==> config.mk <==
export PLATFORM = asap7
export DESIGN_NAME = mips_multicycle_controller_flat
export DESIGN_NICKNAME = d
export VERILOG_FILES = /design/src/rtl/mips_multicycle_controller_pkg.sv /design/src/rtl/mips_multicycle_controller_if.sv /design/src/rtl/mips_multicycle_controller_alu_decoder.sv /design/src/rtl/mips_multicycle_controller.sv /design/src/flat_wrapper.sv
export SDC_FILE = /design/constraint.sdc
export NUM_CORES = 1
export LEC_CHECK = 0
export BUFFER_PORTS_ARGS = -buffer_cell BUFx4_ASAP7_75t_R
export CORE_MARGIN = 1.2
export CORE_UTILIZATION = 45
export CORNER = BC
export CTS_CLUSTER_DIAMETER = 8
export DETAILED_ROUTE_END_ITERATION = 16
export PLACE_DENSITY = 0.88
export SETUP_SLACK_MARGIN = 2.0
export SLEW_MARGIN = 25
export SYNTH_ARGS = -nofsm -noshare
export SYNTH_HDL_FRONTEND = slang
export SYNTH_SLANG_ARGS = --single-unit
==> constraint.sdc <==
# times in ps, capacitances in fF
create_clock -name clk -period 155 [get_ports clk]
set_input_delay 15.5 -clock clk [delete_from_list [all_inputs] [get_ports clk]]
set_output_delay 15.5 -clock clk [all_outputs]
set_load 1 [all_outputs]
==> src/rtl/mips_multicycle_controller_pkg.sv <==
`default_nettype none
// +----------------------------------------------------------------------+
// | mips_multicycle_controller_pkg                                       |
// | Shared opcode, funct, ALUOp, ALU control and FSM state encodings.   |
// | Revision: 1.0 - initial release                                      |
// +----------------------------------------------------------------------+
package mips_multicycle_controller_pkg;

  localparam logic [5:0] C_OP_RTYPE = 6'b000000;
  localparam logic [5:0] C_OP_LW    = 6'b100011;
  localparam logic [5:0] C_OP_SW    = 6'b101011;
  localparam logic [5:0] C_OP_BEQ   = 6'b000100;
  localparam logic [5:0] C_OP_ADDI  = 6'b001000;
  localparam logic [5:0] C_OP_J     = 6'b000010;

  localparam logic [5:0] C_FN_ADD = 6'b100000;
  localparam logic [5:0] C_FN_SUB = 6'b100010;
  localparam logic [5:0] C_FN_AND = 6'b100100;
  localparam logic [5:0] C_FN_OR  = 6'b100101;
  localparam logic [5:0] C_FN_SLT = 6'b101010;

  localparam logic [1:0] C_ALUOP_ADD   = 2'b00;
  localparam logic [1:0] C_ALUOP_SUB   = 2'b01;
  localparam logic [1:0] C_ALUOP_FUNCT = 2'b10;

  localparam logic [3:0] C_ALU_AND = 4'b0000;
  localparam logic [3:0] C_ALU_OR  = 4'b0001;
  localparam logic [3:0] C_ALU_ADD = 4'b0010;
  localparam logic [3:0] C_ALU_SUB = 4'b0110;
  localparam logic [3:0] C_ALU_SLT = 4'b0111;

  typedef enum logic [3:0] {
    S_FETCH   = 4'd0,
    S_DECODE  = 4'd1,
    S_MEMADR  = 4'd2,
    S_MEMRD   = 4'd3,
    S_MEMWB   = 4'd4,
    S_MEMWR   = 4'd5,
    S_RTYPEEX = 4'd6,
    S_RTYPEWB = 4'd7,
    S_BEQEX   = 4'd8,
    S_ADDIEX  = 4'd9,
    S_ADDIWB  = 4'd10,
    S_JEX     = 4'd11
  } state_t;

endpackage
`default_nettype wire

==> src/rtl/mips_multicycle_controller_if.sv <==
`default_nettype none
// +----------------------------------------------------------------------+
// | mips_multicycle_controller_if                                        |
// | Controller <-> datapath bundle: instruction fields in, controls out.|
// | Revision: 1.0 - initial release                                      |
// +----------------------------------------------------------------------+
interface mips_multicycle_controller_if;
  logic [5:0] op;
  logic [5:0] funct;
  logic       zero;
  logic       pcen;
  logic       memwrite;
  logic       irwrite;
  logic       regwrite;
  logic       alusrca;
  logic       iord;
  logic       memtoreg;
  logic       regdst;
  logic [1:0] alusrcb;
  logic [1:0] pcsrc;
  logic [3:0] alucontrol;

  modport master (
    input  op, funct, zero,
    output pcen, memwrite, irwrite, regwrite, alusrca, iord, memtoreg,
           regdst, alusrcb, pcsrc, alucontrol
  );

  modport slave (
    output op, funct, zero,
    input  pcen, memwrite, irwrite, regwrite, alusrca, iord, memtoreg,
           regdst, alusrcb, pcsrc, alucontrol
  );
endinterface
`default_nettype wire

==> src/rtl/mips_multicycle_controller_alu_decoder.sv <==
`default_nettype none
// +----------------------------------------------------------------------+
// | mips_multicycle_controller_alu_decoder                               |
// | Maps ALUOp and the R-type funct field to the 4-bit ALU control code.|
// | Revision: 1.0 - initial release                                      |
// +----------------------------------------------------------------------+
module mips_multicycle_controller_alu_decoder
  import mips_multicycle_controller_pkg::*;
(
  input  wire logic [1:0] aluop,
  input  wire logic [5:0] funct,
  output logic      [3:0] alucontrol
);

  always_comb begin
    alucontrol = C_ALU_ADD;
    case (aluop)
      C_ALUOP_ADD: alucontrol = C_ALU_ADD;
      C_ALUOP_SUB: alucontrol = C_ALU_SUB;
      C_ALUOP_FUNCT: begin
        case (funct)
          C_FN_ADD: alucontrol = C_ALU_ADD;
          C_FN_SUB: alucontrol = C_ALU_SUB;
          C_FN_AND: alucontrol = C_ALU_AND;
          C_FN_OR:  alucontrol = C_ALU_OR;
          C_FN_SLT: alucontrol = C_ALU_SLT;
          default:  alucontrol = C_ALU_ADD;
        endcase
      end
      default: alucontrol = C_ALU_ADD;
    endcase
  end

endmodule
`default_nettype wire

==> src/rtl/mips_multicycle_controller.sv <==
`default_nettype none
// +----------------------------------------------------------------------+
// | mips_multicycle_controller                                           |
// | Moore main-decoder FSM plus ALU decoder for the multicycle datapath.|
// | Revision: 1.0 - initial release                                      |
// +----------------------------------------------------------------------+
module mips_multicycle_controller
  import mips_multicycle_controller_pkg::*;
(
  input  wire logic                         clk,
  input  wire logic                         reset,
  mips_multicycle_controller_if.master      ctrl
);

  state_t     r_state;
  state_t     w_next_state;
  logic       w_pcwrite;
  logic       w_branch;
  logic [1:0] w_aluop;

  always_ff @(posedge clk) begin
    if (reset) r_state <= S_FETCH;
    else       r_state <= w_next_state;
  end

  always_comb begin
    w_next_state  = S_FETCH;
    w_pcwrite     = 1'b0;
    w_branch      = 1'b0;
    w_aluop       = C_ALUOP_ADD;
    ctrl.memwrite = 1'b0;
    ctrl.irwrite  = 1'b0;
    ctrl.regwrite = 1'b0;
    ctrl.alusrca  = 1'b0;
    ctrl.iord     = 1'b0;
    ctrl.memtoreg = 1'b0;
    ctrl.regdst   = 1'b0;
    ctrl.alusrcb  = 2'b00;
    ctrl.pcsrc    = 2'b00;
    case (r_state)
      S_FETCH: begin
        ctrl.irwrite = 1'b1;
        w_pcwrite    = 1'b1;
        ctrl.alusrcb = 2'b01;
        w_next_state = S_DECODE;
      end
      S_DECODE: begin
        // Branch target is precomputed here while the opcode is decoded
        ctrl.alusrcb = 2'b11;
        case (ctrl.op)
          C_OP_LW, C_OP_SW: w_next_state = S_MEMADR;
          C_OP_RTYPE:       w_next_state = S_RTYPEEX;
          C_OP_BEQ:         w_next_state = S_BEQEX;
          C_OP_ADDI:        w_next_state = S_ADDIEX;
          C_OP_J:           w_next_state = S_JEX;
          default:          w_next_state = S_FETCH;
        endcase
      end
      S_MEMADR: begin
        ctrl.alusrca = 1'b1;
        ctrl.alusrcb = 2'b10;
        w_next_state = (ctrl.op == C_OP_LW) ? S_MEMRD : S_MEMWR;
      end
      S_MEMRD: begin
        ctrl.iord    = 1'b1;
        w_next_state = S_MEMWB;
      end
      S_MEMWB: begin
        ctrl.memtoreg = 1'b1;
        ctrl.regwrite = 1'b1;
      end
      S_MEMWR: begin
        ctrl.iord     = 1'b1;
        ctrl.memwrite = 1'b1;
      end
      S_RTYPEEX: begin
        ctrl.alusrca = 1'b1;
        w_aluop      = C_ALUOP_FUNCT;
        w_next_state = S_RTYPEWB;
      end
      S_RTYPEWB: begin
        ctrl.regdst   = 1'b1;
        ctrl.regwrite = 1'b1;
      end
      S_BEQEX: begin
        ctrl.alusrca = 1'b1;
        w_aluop      = C_ALUOP_SUB;
        ctrl.pcsrc   = 2'b01;
        w_branch     = 1'b1;
      end
      S_ADDIEX: begin
        ctrl.alusrca = 1'b1;
        ctrl.alusrcb = 2'b10;
        w_next_state = S_ADDIWB;
      end
      S_ADDIWB: begin
        ctrl.regwrite = 1'b1;
      end
      S_JEX: begin
        ctrl.pcsrc = 2'b10;
        w_pcwrite  = 1'b1;
      end
      default: w_next_state = S_FETCH;
    endcase
  end

  assign ctrl.pcen = w_pcwrite | (w_branch & ctrl.zero);

  mips_multicycle_controller_alu_decoder u_alu_decoder (
    .aluop      (w_aluop),
    .funct      (ctrl.funct),
    .alucontrol (ctrl.alucontrol)
  );

endmodule
`default_nettype wire

==> src/flat_wrapper.sv <==
// flat-port wrapper written by rule: the top's interface ports become plain ports
module mips_multicycle_controller_flat import mips_multicycle_controller_pkg::*;
  (clk, reset, ctrl_op, ctrl_funct, ctrl_zero, ctrl_pcen, ctrl_memwrite, ctrl_irwrite, ctrl_regwrite, ctrl_alusrca, ctrl_iord, ctrl_memtoreg, ctrl_regdst, ctrl_alusrcb, ctrl_pcsrc, ctrl_alucontrol);
  mips_multicycle_controller_if ctrl_i ();
  input  wire logic clk;
  input  wire logic reset;
  input wire logic [$bits(ctrl_i.op)-1:0] ctrl_op;
  input wire logic [$bits(ctrl_i.funct)-1:0] ctrl_funct;
  input wire logic [$bits(ctrl_i.zero)-1:0] ctrl_zero;
  output wire logic [$bits(ctrl_i.pcen)-1:0] ctrl_pcen;
  output wire logic [$bits(ctrl_i.memwrite)-1:0] ctrl_memwrite;
  output wire logic [$bits(ctrl_i.irwrite)-1:0] ctrl_irwrite;
  output wire logic [$bits(ctrl_i.regwrite)-1:0] ctrl_regwrite;
  output wire logic [$bits(ctrl_i.alusrca)-1:0] ctrl_alusrca;
  output wire logic [$bits(ctrl_i.iord)-1:0] ctrl_iord;
  output wire logic [$bits(ctrl_i.memtoreg)-1:0] ctrl_memtoreg;
  output wire logic [$bits(ctrl_i.regdst)-1:0] ctrl_regdst;
  output wire logic [$bits(ctrl_i.alusrcb)-1:0] ctrl_alusrcb;
  output wire logic [$bits(ctrl_i.pcsrc)-1:0] ctrl_pcsrc;
  output wire logic [$bits(ctrl_i.alucontrol)-1:0] ctrl_alucontrol;
  assign ctrl_i.op = ctrl_op;
  assign ctrl_i.funct = ctrl_funct;
  assign ctrl_i.zero = ctrl_zero;
  assign ctrl_pcen = ctrl_i.pcen;
  assign ctrl_memwrite = ctrl_i.memwrite;
  assign ctrl_irwrite = ctrl_i.irwrite;
  assign ctrl_regwrite = ctrl_i.regwrite;
  assign ctrl_alusrca = ctrl_i.alusrca;
  assign ctrl_iord = ctrl_i.iord;
  assign ctrl_memtoreg = ctrl_i.memtoreg;
  assign ctrl_regdst = ctrl_i.regdst;
  assign ctrl_alusrcb = ctrl_i.alusrcb;
  assign ctrl_pcsrc = ctrl_i.pcsrc;
  assign ctrl_alucontrol = ctrl_i.alucontrol;
  mips_multicycle_controller u_core (.clk(clk), .reset(reset), .ctrl(ctrl_i));
endmodule
==> flow_metrics.py, run 1 <==
metrics = {
    "outcome": {
        "status": "finished, violations left",
        "violations": "setup timing",
    },
    "final_layout": {
        "seqCellArea_um2": 1.18,
        "final_util": 0.881,
        "antenna_cells": 0,
        "nNetsFinal": 143,
        "fin_area_um2": 14.8,
        "top_register": "u_core.r_state",
        "multi_input_area_um2": 6.12,
        "reg_top3": "u_core.r_state x4",
        "largest_register_ffs": 4,
        "synthToLayoutAreaGrowth_pct": 85.4,
        "drive_gt1_frac": 0.595,
        "fillers": 64,
    },
    "cts": {
        "cts_root_buffer": "BUFx2",
        "clk_pin_slew_worst_paths_ps": 8,
        "h-tree-depth": 1,
        "cts_tree": "done",
        "clockBufferDepth": 2,
        "insertion_delay_ps": 26,
        "cts_sinks": 4,
        "cts_buffers": 3,
        "cts_hold_buf": 0,
    },
    "sta": {
        "slew_violations": 0,
        "slew_headroom": 0.908,
        "finalHoldViolCount": 0,
        "post-route-min-period_ps": 177,
        "setup_viol": 16,
        "fmax_ghz": 5.64,
        "tightest_slew_ps": 29.4,
        "finClkSkew_ps": 1.01,
        "finalCritPeriodShare": 1.14,
        "rsz0062_at_grt": "true",
        "setup_slack_ps": -22.4,
    },
    "logic_synthesis": {
        "synth_cells": 76,
        "seq_area_frac_synth": 0.146,
        "synthArstFlopShare": 0,
        "syn_area_per_cell_um2": 0.105,
        "syn_area_um2": 8.00,
        "synth_cell_type_count": 28,
        "synth_area_leaders": "DFFHQNx1 (15%), AND3x1 (9.8%), AND4x1 (7.7%)",
        "yosysWarnings": 1,
        "syn_nets": 91,
        "synth_common_cells": "INVx1 (12), AND3x1 (9), AND4x1 (6), AND2x2 (5), AO21x1 (5)",
        "synth.largest_area_cell": "DFFHQNx1",
        "synth.most_common_cell": "INVx1",
        "synth_ff_type": "DFFHQNx1",
        "yosysTopAreaCellShare": 0.146,
        "synth_seq_cells": 4,
    },
    "grt": {
        "grt.total_usage": 0.0772,
        "gr-total-overflow": 0,
        "grt_pass1_vias": 929,
        "grt_max_degree": 11,
        "grt_pass1_wl_um": 428,
    },
    "worst_setup_path": {
        "crit_fanout": 3,
        "worst-endpoint-arrival_ps": 162,
        "crit_path_end_kind": "output port",
        "start_kind": "flip-flop",
        "required_ps": 140,
        "critical_path_class": "flip-flop to output port",
    },
    "drt": {
        "via_count": 1036,
        "wirelength_um": 310,
        "dr.pass1.iters": 3,
        "wl_per_cell_um": 1.99,
        "drc": 0,
        "m4WireLength_um": 41,
        "wl_m2_um": 95,
        "drt_iter0_drc": 21,
        "detail-route-antenna-nets": 0,
        "via_per_inst": 6.64,
        "route.m3.wl_um": 165,
    },
    "pwr": {
        "p_leak_nw": 13.7,
        "powerDensity_nw_per_um2": 10400,
        "ir_drop_mv": 4.38,
    },
    "place": {
        "globalplace.congestion": 0.475,
        "dpl-instance-area_um2": 12.1,
        "dp.final_hpwl_um": 175,
        "port_buffers": 29,
    },
    "floorplan": {
        "num_io_pins": 31,
        "die_w_um": 6.62,
        "core_area_um2": 16.8,
        "dieArea_um2": 43.8,
        "die_h_um": 6.62,
        "num_rows": 15,
        "start_util": 0.475,
    },
    "job": {
        "maxCapViolCount": 0,
    },
    "worst_hold_path": {
        "hold_path.class": "input pin to flip-flop",
    },
}
kinds of logic after synthesis:
logic type,share of synthesized area
compound gates,0.215
xor+xnor,0.0619
buf+inv,0.129
simple gates,0.443
other cells,0.00546
flops,0.146
metal layers:
| layer | track usage | part of all wire | up-vias |
|---|---|---|---|
| M1 | - | - | 375 |
| M2 | 0.145 | 0.31 | 550 |
| M3 | 0.176 | 0.53 | 102 |
| M4 | 0.0343 | 0.13 | 9 |
| M5 | 0.0151 | 0.026 | 0 |
| M6 | 0 | 0 | 0 |
| M7 | 0 | 0 | - |
final cells by class:
cell class / instances / share of cell area
Multi-Input combinational cell: 54 / 0.413
Timing Repair Buffer: 52 / 0.395
Sequential cell: 4 / 0.0796
Tap cell: 30 / 0.0589
Inverter: 12 / 0.0363
Clock buffer: 3 / 0.0147
Tie cell: 1 / 0.00295
report_power, final:
group / internal, mW / total (mW) / switching, mW / leakage [nW]
sequential: 0.0411 / 0.0429 / 0.00184 / 0.689
combinational: 0.0402 / 0.0680 / 0.0278 / 12.9
clock: 0.0256 / 0.0434 / 0.0178 / 0.130
worst max-delay path, cell delays in order, from the launching register on:
cell and delay [ps]:
DFFHQNx1 40, INVx1 14, AND4x1 29, AND3x4 24, AO21x2 16, BUFx6f 11
metrics by stage:
step	cells	worst slack [ps]	hold slack, ps	total power [mW]	setup TNS (ps)
3_5_place_dp	137	0.771	42.8	0.0980	0
5_1_grt	156	-24.8	17.8	0.158	-229
4_1_cts	150	-18.0	16.2	0.143	-116
2_1_floorplan	76	12.0	23.6	0.0713	0
6_report	156	-22.4	17.0	0.154	-182
3_3_place_gp	137	3.52	42.8	0.0973	0
cells in the final DEF (no fill, tap or decap), drive strengths merged, types with 2 or more instances in the layout:
cell    netlist  layout
AO21          6       6
AND3         10      10
NOR2          4       4
OR3           3       3
AND5          3       3
BUF           5      55
OA211         2       2
XOR2          3       3
AND4          7       7
AND2          5       5
OA21          2       2
INV          12      12
DFFHQN        4       4
AO32          3       3
worst paths after layout:
check / from / to / slack, ps / depth (start not counted)
setup reg to reg: u_core.r_state[2] / u_core.r_state[2] / -12 / 6
hold / removal: reset / u_core.r_state[3] / 17 / 3
setup / recovery: u_core.r_state[1] / ctrl_alucontrol[2] / -22 / 5
hold reg to reg: u_core.r_state[1] / u_core.r_state[3] / 73 / 3
timing repair:
action / CTS / global route
setup buffers: 10 / 5
pin swaps: 9 / 15
setup endpoints to repair: 13 / 18
gates cloned: 0 / 1
resized for setup: 21 / 14
endpoints found under the hold margin: 0 / 0
No activity file was read; power rests on OpenSTA's default activity.
==> run 2: changes to the inputs <==
- SKIP_LAST_GASP: default -> 1
- clock period: 155 -> 170 ps (I/O delays scaled with it)
==> run 2 against run 1 <==
  * Worst setup slack gained 17 ps
  * The flow still finishes with violations (setup timing)
  * Highest routed layer unchanged
  * Critical endpoint is now ctrl_alusrca
  * Cell area shrank 5.7%
  * Total power shrank 14%
  * Largest cell class unchanged
  * Sequential share of layout area grew 0.38 points
==> flow_metrics.py, run 2 (synthesis gave the netlist of run 1 again) <==
metrics = {
    "worst_setup_path": {
        "worst-endpoint-arrival_ps": 158,
        "reg2reg_from": "u_core.r_state[2]",
        "critical_path_class": "flip-flop to output port",
        "start_kind": "flip-flop",
        "crit_path_end_kind": "output port",
        "reg2reg_depth": 6,
        "r2r-end": "u_core.r_state[2]",
        "rrSetupSlack_ps": 0.5,
        "crit_fanout": 7,
        "required_ps": 153,
    },
    "final_layout": {
        "mostFrequentLayoutCells": "BUFx4 (22), BUFx6f (10), INVx1 (9)",
        "antenna_cells": 0,
        "nNetsFinal": 135,
        "final_cells": 148,
        "seqCellArea_um2": 1.17,
        "multi_input_area_um2": 6.05,
        "fillers": 71,
        "top_register": "u_core.r_state",
        "synthToLayoutAreaGrowth_pct": 74.9,
        "largest_register_ffs": 4,
        "reg_top3": "u_core.r_state x4",
        "drive_gt1_frac": 0.559,
        "final_common_cell": "BUFx4",
    },
    "pwr": {
        "seqPwrFrac": 0.291,
        "clockPowerShare": 0.275,
        "pwr-share-comb": 0.434,
        "switching_share": 0.290,
        "powerDensity_nw_per_um2": 9520,
        "power_switching_uw": 38.6,
        "intPower_uw": 94.6,
        "ir_drop_mv": 2.83,
        "p_total_uw": 133,
        "p_leak_nw": 12.5,
    },
    "place": {
        "pre_cts_slack_ps": 15.5,
        "port_buffers": 29,
        "dp.final_hpwl_um": 167,
        "place_inst": 135,
        "globalplace.congestion": 0.469,
    },
    "sta": {
        "slew_headroom": 0.900,
        "setup_slack_ps": -5.46,
        "setup_viol": 6,
        "finClkSkew_ps": 0.828,
        "finalHoldViolCount": 0,
        "post-route-min-period_ps": 175,
        "finalCritPeriodShare": 1.03,
        "tightest_slew_ps": 32.2,
        "rsz0062_at_grt": "true",
        "slew_violations": 0,
        "fmax_ghz": 5.70,
    },
    "grt": {
        "gr-total-overflow": 0,
        "grt_max_degree": 12,
        "grt_pass1_vias": 870,
        "grt_pass1_wl_um": 375,
        "grt.total_usage": 0.0677,
    },
    "cts": {
        "cts_buffers": 3,
        "cts_sinks": 4,
        "h-tree-depth": 1,
        "cts_tree": "done",
        "clockBufferDepth": 2,
        "insertion_delay_ps": 25,
        "cts_root_buffer": "BUFx2",
        "clk_pin_slew_worst_paths_ps": 7,
    },
    "drt": {
        "dr.pass1.iters": 2,
        "detail-route-antenna-nets": 0,
        "drt_iter0_drc": 39,
        "via_count": 906,
        "drc": 0,
        "wl_per_cell_um": 1.78,
        "via_per_inst": 6.12,
        "wirelength_um": 264,
    },
    "floorplan": {
        "num_io_pins": 31,
        "start_util": 0.475,
        "core_area_um2": 16.8,
        "dieArea_um2": 43.8,
        "die_w_um": 6.62,
        "die_h_um": 6.62,
        "num_rows": 15,
    },
    "outcome": {
        "violations": "setup timing",
        "status": "finished, violations left",
    },
    "worst_hold_path": {
        "hold_path.class": "input pin to flip-flop",
        "min_path_cells": 3,
        "min_to": "u_core.r_state[3]",
        "min_from": "reset",
    },
    "job": {
        "maxCapViolCount": 0,
    },
}
## run 2: final cells by class
class | count | area share
clock buffer | 3 | 0.0156
inverter | 12 | 0.0406
multi-input combinational | 54 | 0.432
sequential | 4 | 0.0833
tap | 30 | 0.0625
tie | 1 | 0.00313
timing repair buffer | 44 | 0.363
## run 2: stage by stage
step | hold WS (ps) | cell area [um^2] | setup TNS [ps] | util
final | 18.0 | 14.0 | -20.1 | 0.831
after global routing | 18.5 | 14.0 | -52.8 | 0.831
after CTS | 17.6 | 13.4 | -12.7 | 0.797
after detailed placement | 44.3 | 11.8 | 0 | 0.702
after global placement | 44.3 | 11.8 | 0 | 0.702
after floorplan | 25.1 | 8.00 | 0 | -
## run 2: critical path, stage by stage, from the launching register on
cell,delay [ps]
DFFHQNx1,43
BUFx6f,17
BUFx12f,13
AND4x1,26
OR3x1,15
BUFx4,17
## run 2: worst max-delay path by stage
| stage | end | start | cells past startpoint | slack (ps) |
|---|---|---|---|---|
| global placement | ctrl_alusrca | u_core.r_state[1] | 5 | 16 |
| finish | ctrl_alusrca | u_core.r_state[2] | 5 | -5 |
| CTS | ctrl_iord | u_core.r_state[2] | 5 | -3 |
| floorplan | ctrl_alucontrol[2] | u_core.r_state[2] | 4 | 25 |
| detailed placement | ctrl_pcen | u_core.r_state[2] | 5 | 16 |
| global route | ctrl_alusrca | u_core.r_state[0] | 5 | -11 |
## run 2: power by group through the flow
stage	registers (mW)	logic [mW]	clock network [mW]
global route	0.0388	0.0601	0.0389
detailed placement	0.0389	0.0499	0
floorplan	0.0390	0.0260	0
CTS	0.0383	0.0529	0.0369
global placement	0.0389	0.0494	0
finish	0.0387	0.0579	0.0366
## run 2: routing by layer
layer	vias to the layer above	routed length, um	part of all wire	global-route usage
M1	359	-	-	-
M2	472	92	0.35	0.128
M3	65	129	0.49	0.143
M4	10	32	0.12	0.0274
M5	0	9	0.034	0.0302
M6	0	0	0	0
M7	-	0	0	0
## run 2: what timing repair did
| item | 4_1_cts | 5_1_grt |
|---|---|---|
| hold buffers | 0 | 0 |
| resized for setup | 16 | 13 |
| setup endpoints to repair | 6 | 11 |
| setup buffers | 8 | 2 |
| pin swaps | 7 | 8 |
==> run 3: changes to the inputs <==
- clock period: 170 -> 187 ps (I/O delays scaled with it)
==> run 3 against run 2 <==
  * Clock-buffer cell count is the same
  * Via count decreased by 6.7%
  * Die area is the same
  * Combinational power is 20% lower
  * The run now ends clean
  * Total power is 13% lower
  * Critical path type unchanged
==> flow_metrics.py, run 3 (synthesis gave the netlist of run 1 again) <==
metrics = {
    "outcome": {
        "status": "finished clean",
    },
    "cts": {
        "cts_hold_buf": 0,
        "cts_tree": "done",
        "insertion_delay_ps": 25,
        "clk_pin_slew_worst_paths_ps": 8,
        "cts_buffers": 3,
        "h-tree-depth": 1,
        "clockBufferDepth": 2,
        "cts_sinks": 4,
        "cts_root_buffer": "BUFx2",
    },
    "sta": {
        "slew_headroom": 0.899,
        "slew_violations": 0,
        "tightest_slew_ps": 32.3,
        "finalCritPeriodShare": 0.977,
        "rsz0062_at_grt": "true",
        "finClkSkew_ps": 0.951,
        "finalHoldViolCount": 0,
        "setup_slack_ps": 4.21,
        "post-route-min-period_ps": 183,
        "fmax_ghz": 5.47,
        "setup_viol": 0,
    },
    "drt": {
        "detail-route-antenna-nets": 0,
        "wl_m2_um": 70,
        "wl_per_cell_um": 1.47,
        "m4WireLength_um": 27,
        "via_count": 845,
        "dr.pass1.iters": 2,
        "drc": 0,
        "drt_iter0_drc": 10,
        "wirelength_um": 207,
        "route.m3.wl_um": 103,
        "highest_layer": "M5",
        "via_per_inst": 5.99,
    },
    "final_layout": {
        "antenna_cells": 0,
        "final_common_cell": "BUFx4",
        "final_cells": 141,
        "nNetsFinal": 128,
        "reg_top3": "u_core.r_state x4",
        "fin_area_um2": 12.6,
        "mostFrequentLayoutCells": "BUFx4 (29), INVx1 (9), AND3x1 (8)",
        "top_register": "u_core.r_state",
        "synthToLayoutAreaGrowth_pct": 57.4,
        "drive_gt1_frac": 0.532,
        "fillers": 104,
        "largest_register_ffs": 4,
    },
    "job": {
        "maxCapViolCount": 0,
    },
    "pwr": {
        "ir_drop_mv": 2.90,
        "p_leak_nw": 10.0,
        "powerDensity_nw_per_um2": 9220,
    },
    "place": {
        "pre_cts_slack_ps": 26.2,
        "globalplace.congestion": 0.483,
        "dp.final_hpwl_um": 170,
        "dpl-instance-area_um2": 11.7,
        "port_buffers": 29,
        "place_inst": 134,
    },
    "worst_setup_path": {
        "required_ps": 168,
        "crit_fanout": 5,
        "start_kind": "flip-flop",
        "critical_path_class": "flip-flop to output port",
        "crit_path_end_kind": "output port",
        "worst-endpoint-arrival_ps": 164,
    },
    "floorplan": {
        "num_io_pins": 31,
        "start_util": 0.475,
        "num_rows": 15,
        "dieArea_um2": 43.8,
        "core_area_um2": 16.8,
        "die_h_um": 6.62,
        "die_w_um": 6.62,
    },
    "grt": {
        "grt_pass1_vias": 818,
        "grt_pass1_wl_um": 348,
        "grt_max_degree": 12,
        "gr-total-overflow": 0,
        "grt.total_usage": 0.0607,
    },
    "worst_hold_path": {
        "hold_path.class": "input pin to flip-flop",
    },
}
## run 3: cell types whose count changed in the layout (fill, tap and decap cells not counted), sizes merged
| cell | delta |
|---|---|
| BUF | -7 |
## run 3: layer usage
layer,vias up,global-route usage
M6,0,0
M1,344,-
M4,10,0.0255
M5,0,0.0212
M3,64,0.142
M7,-,0
M2,427,0.103
## run 3: worst paths after layout
path                            slack, ps           endpoint         startpoint  cells past startpoint
worst max-delay path                    4       ctrl_alusrca  u_core.r_state[0]                      5
worst min-delay path                   19  u_core.r_state[0]              reset                      3
worst max register to register         25  u_core.r_state[2]  u_core.r_state[2]                      5
worst min register to register         72  u_core.r_state[3]  u_core.r_state[2]                      3
## run 3: area by class of cell
class                      count  area [um^2]  area share
multi-input combinational     54         5.89       0.468
timing repair buffer          37         3.83       0.304
sequential                     4         1.17      0.0926
tap                           30        0.875      0.0694
inverter                      12        0.569      0.0451
clock buffer                   3        0.219      0.0174
tie                            1       0.0437     0.00347
## run 3: power breakdown
part           total [mW]  switching, mW  internal [mW]
clock network      0.0344         0.0133         0.0211
logic              0.0466         0.0192         0.0273
registers          0.0352        0.00132         0.0339
## run 3: through the flow
stage	power, mW	util	setup TNS [ps]	hold slack, ps
final	0.116	0.748	0	19.2
after global placement	0.0800	0.697	0	45.8
after global routing	0.120	0.748	-2.04	20.0
after detailed placement	0.0806	0.697	0	46.0
after CTS	0.115	0.730	0	19.3
after floorplan	0.0591	-	0	26.8
## run 3: worst max-delay path, cell delays in order (launching register included)
cell and delay [ps]:
DFFHQNx1 46, INVx1 16, AND2x4 20, AO21x1 17
OR3x1 20, BUFx4 18
## run 3: what timing repair did
item / 4_1_cts / 5_1_grt
pin swaps: 0 / 0
gates cloned: 0 / 0
setup buffers: 3 / 1
resized for setup: 1 / 6
endpoints found under the setup margin: 3 / 5
endpoints found under the hold margin: 0 / 0
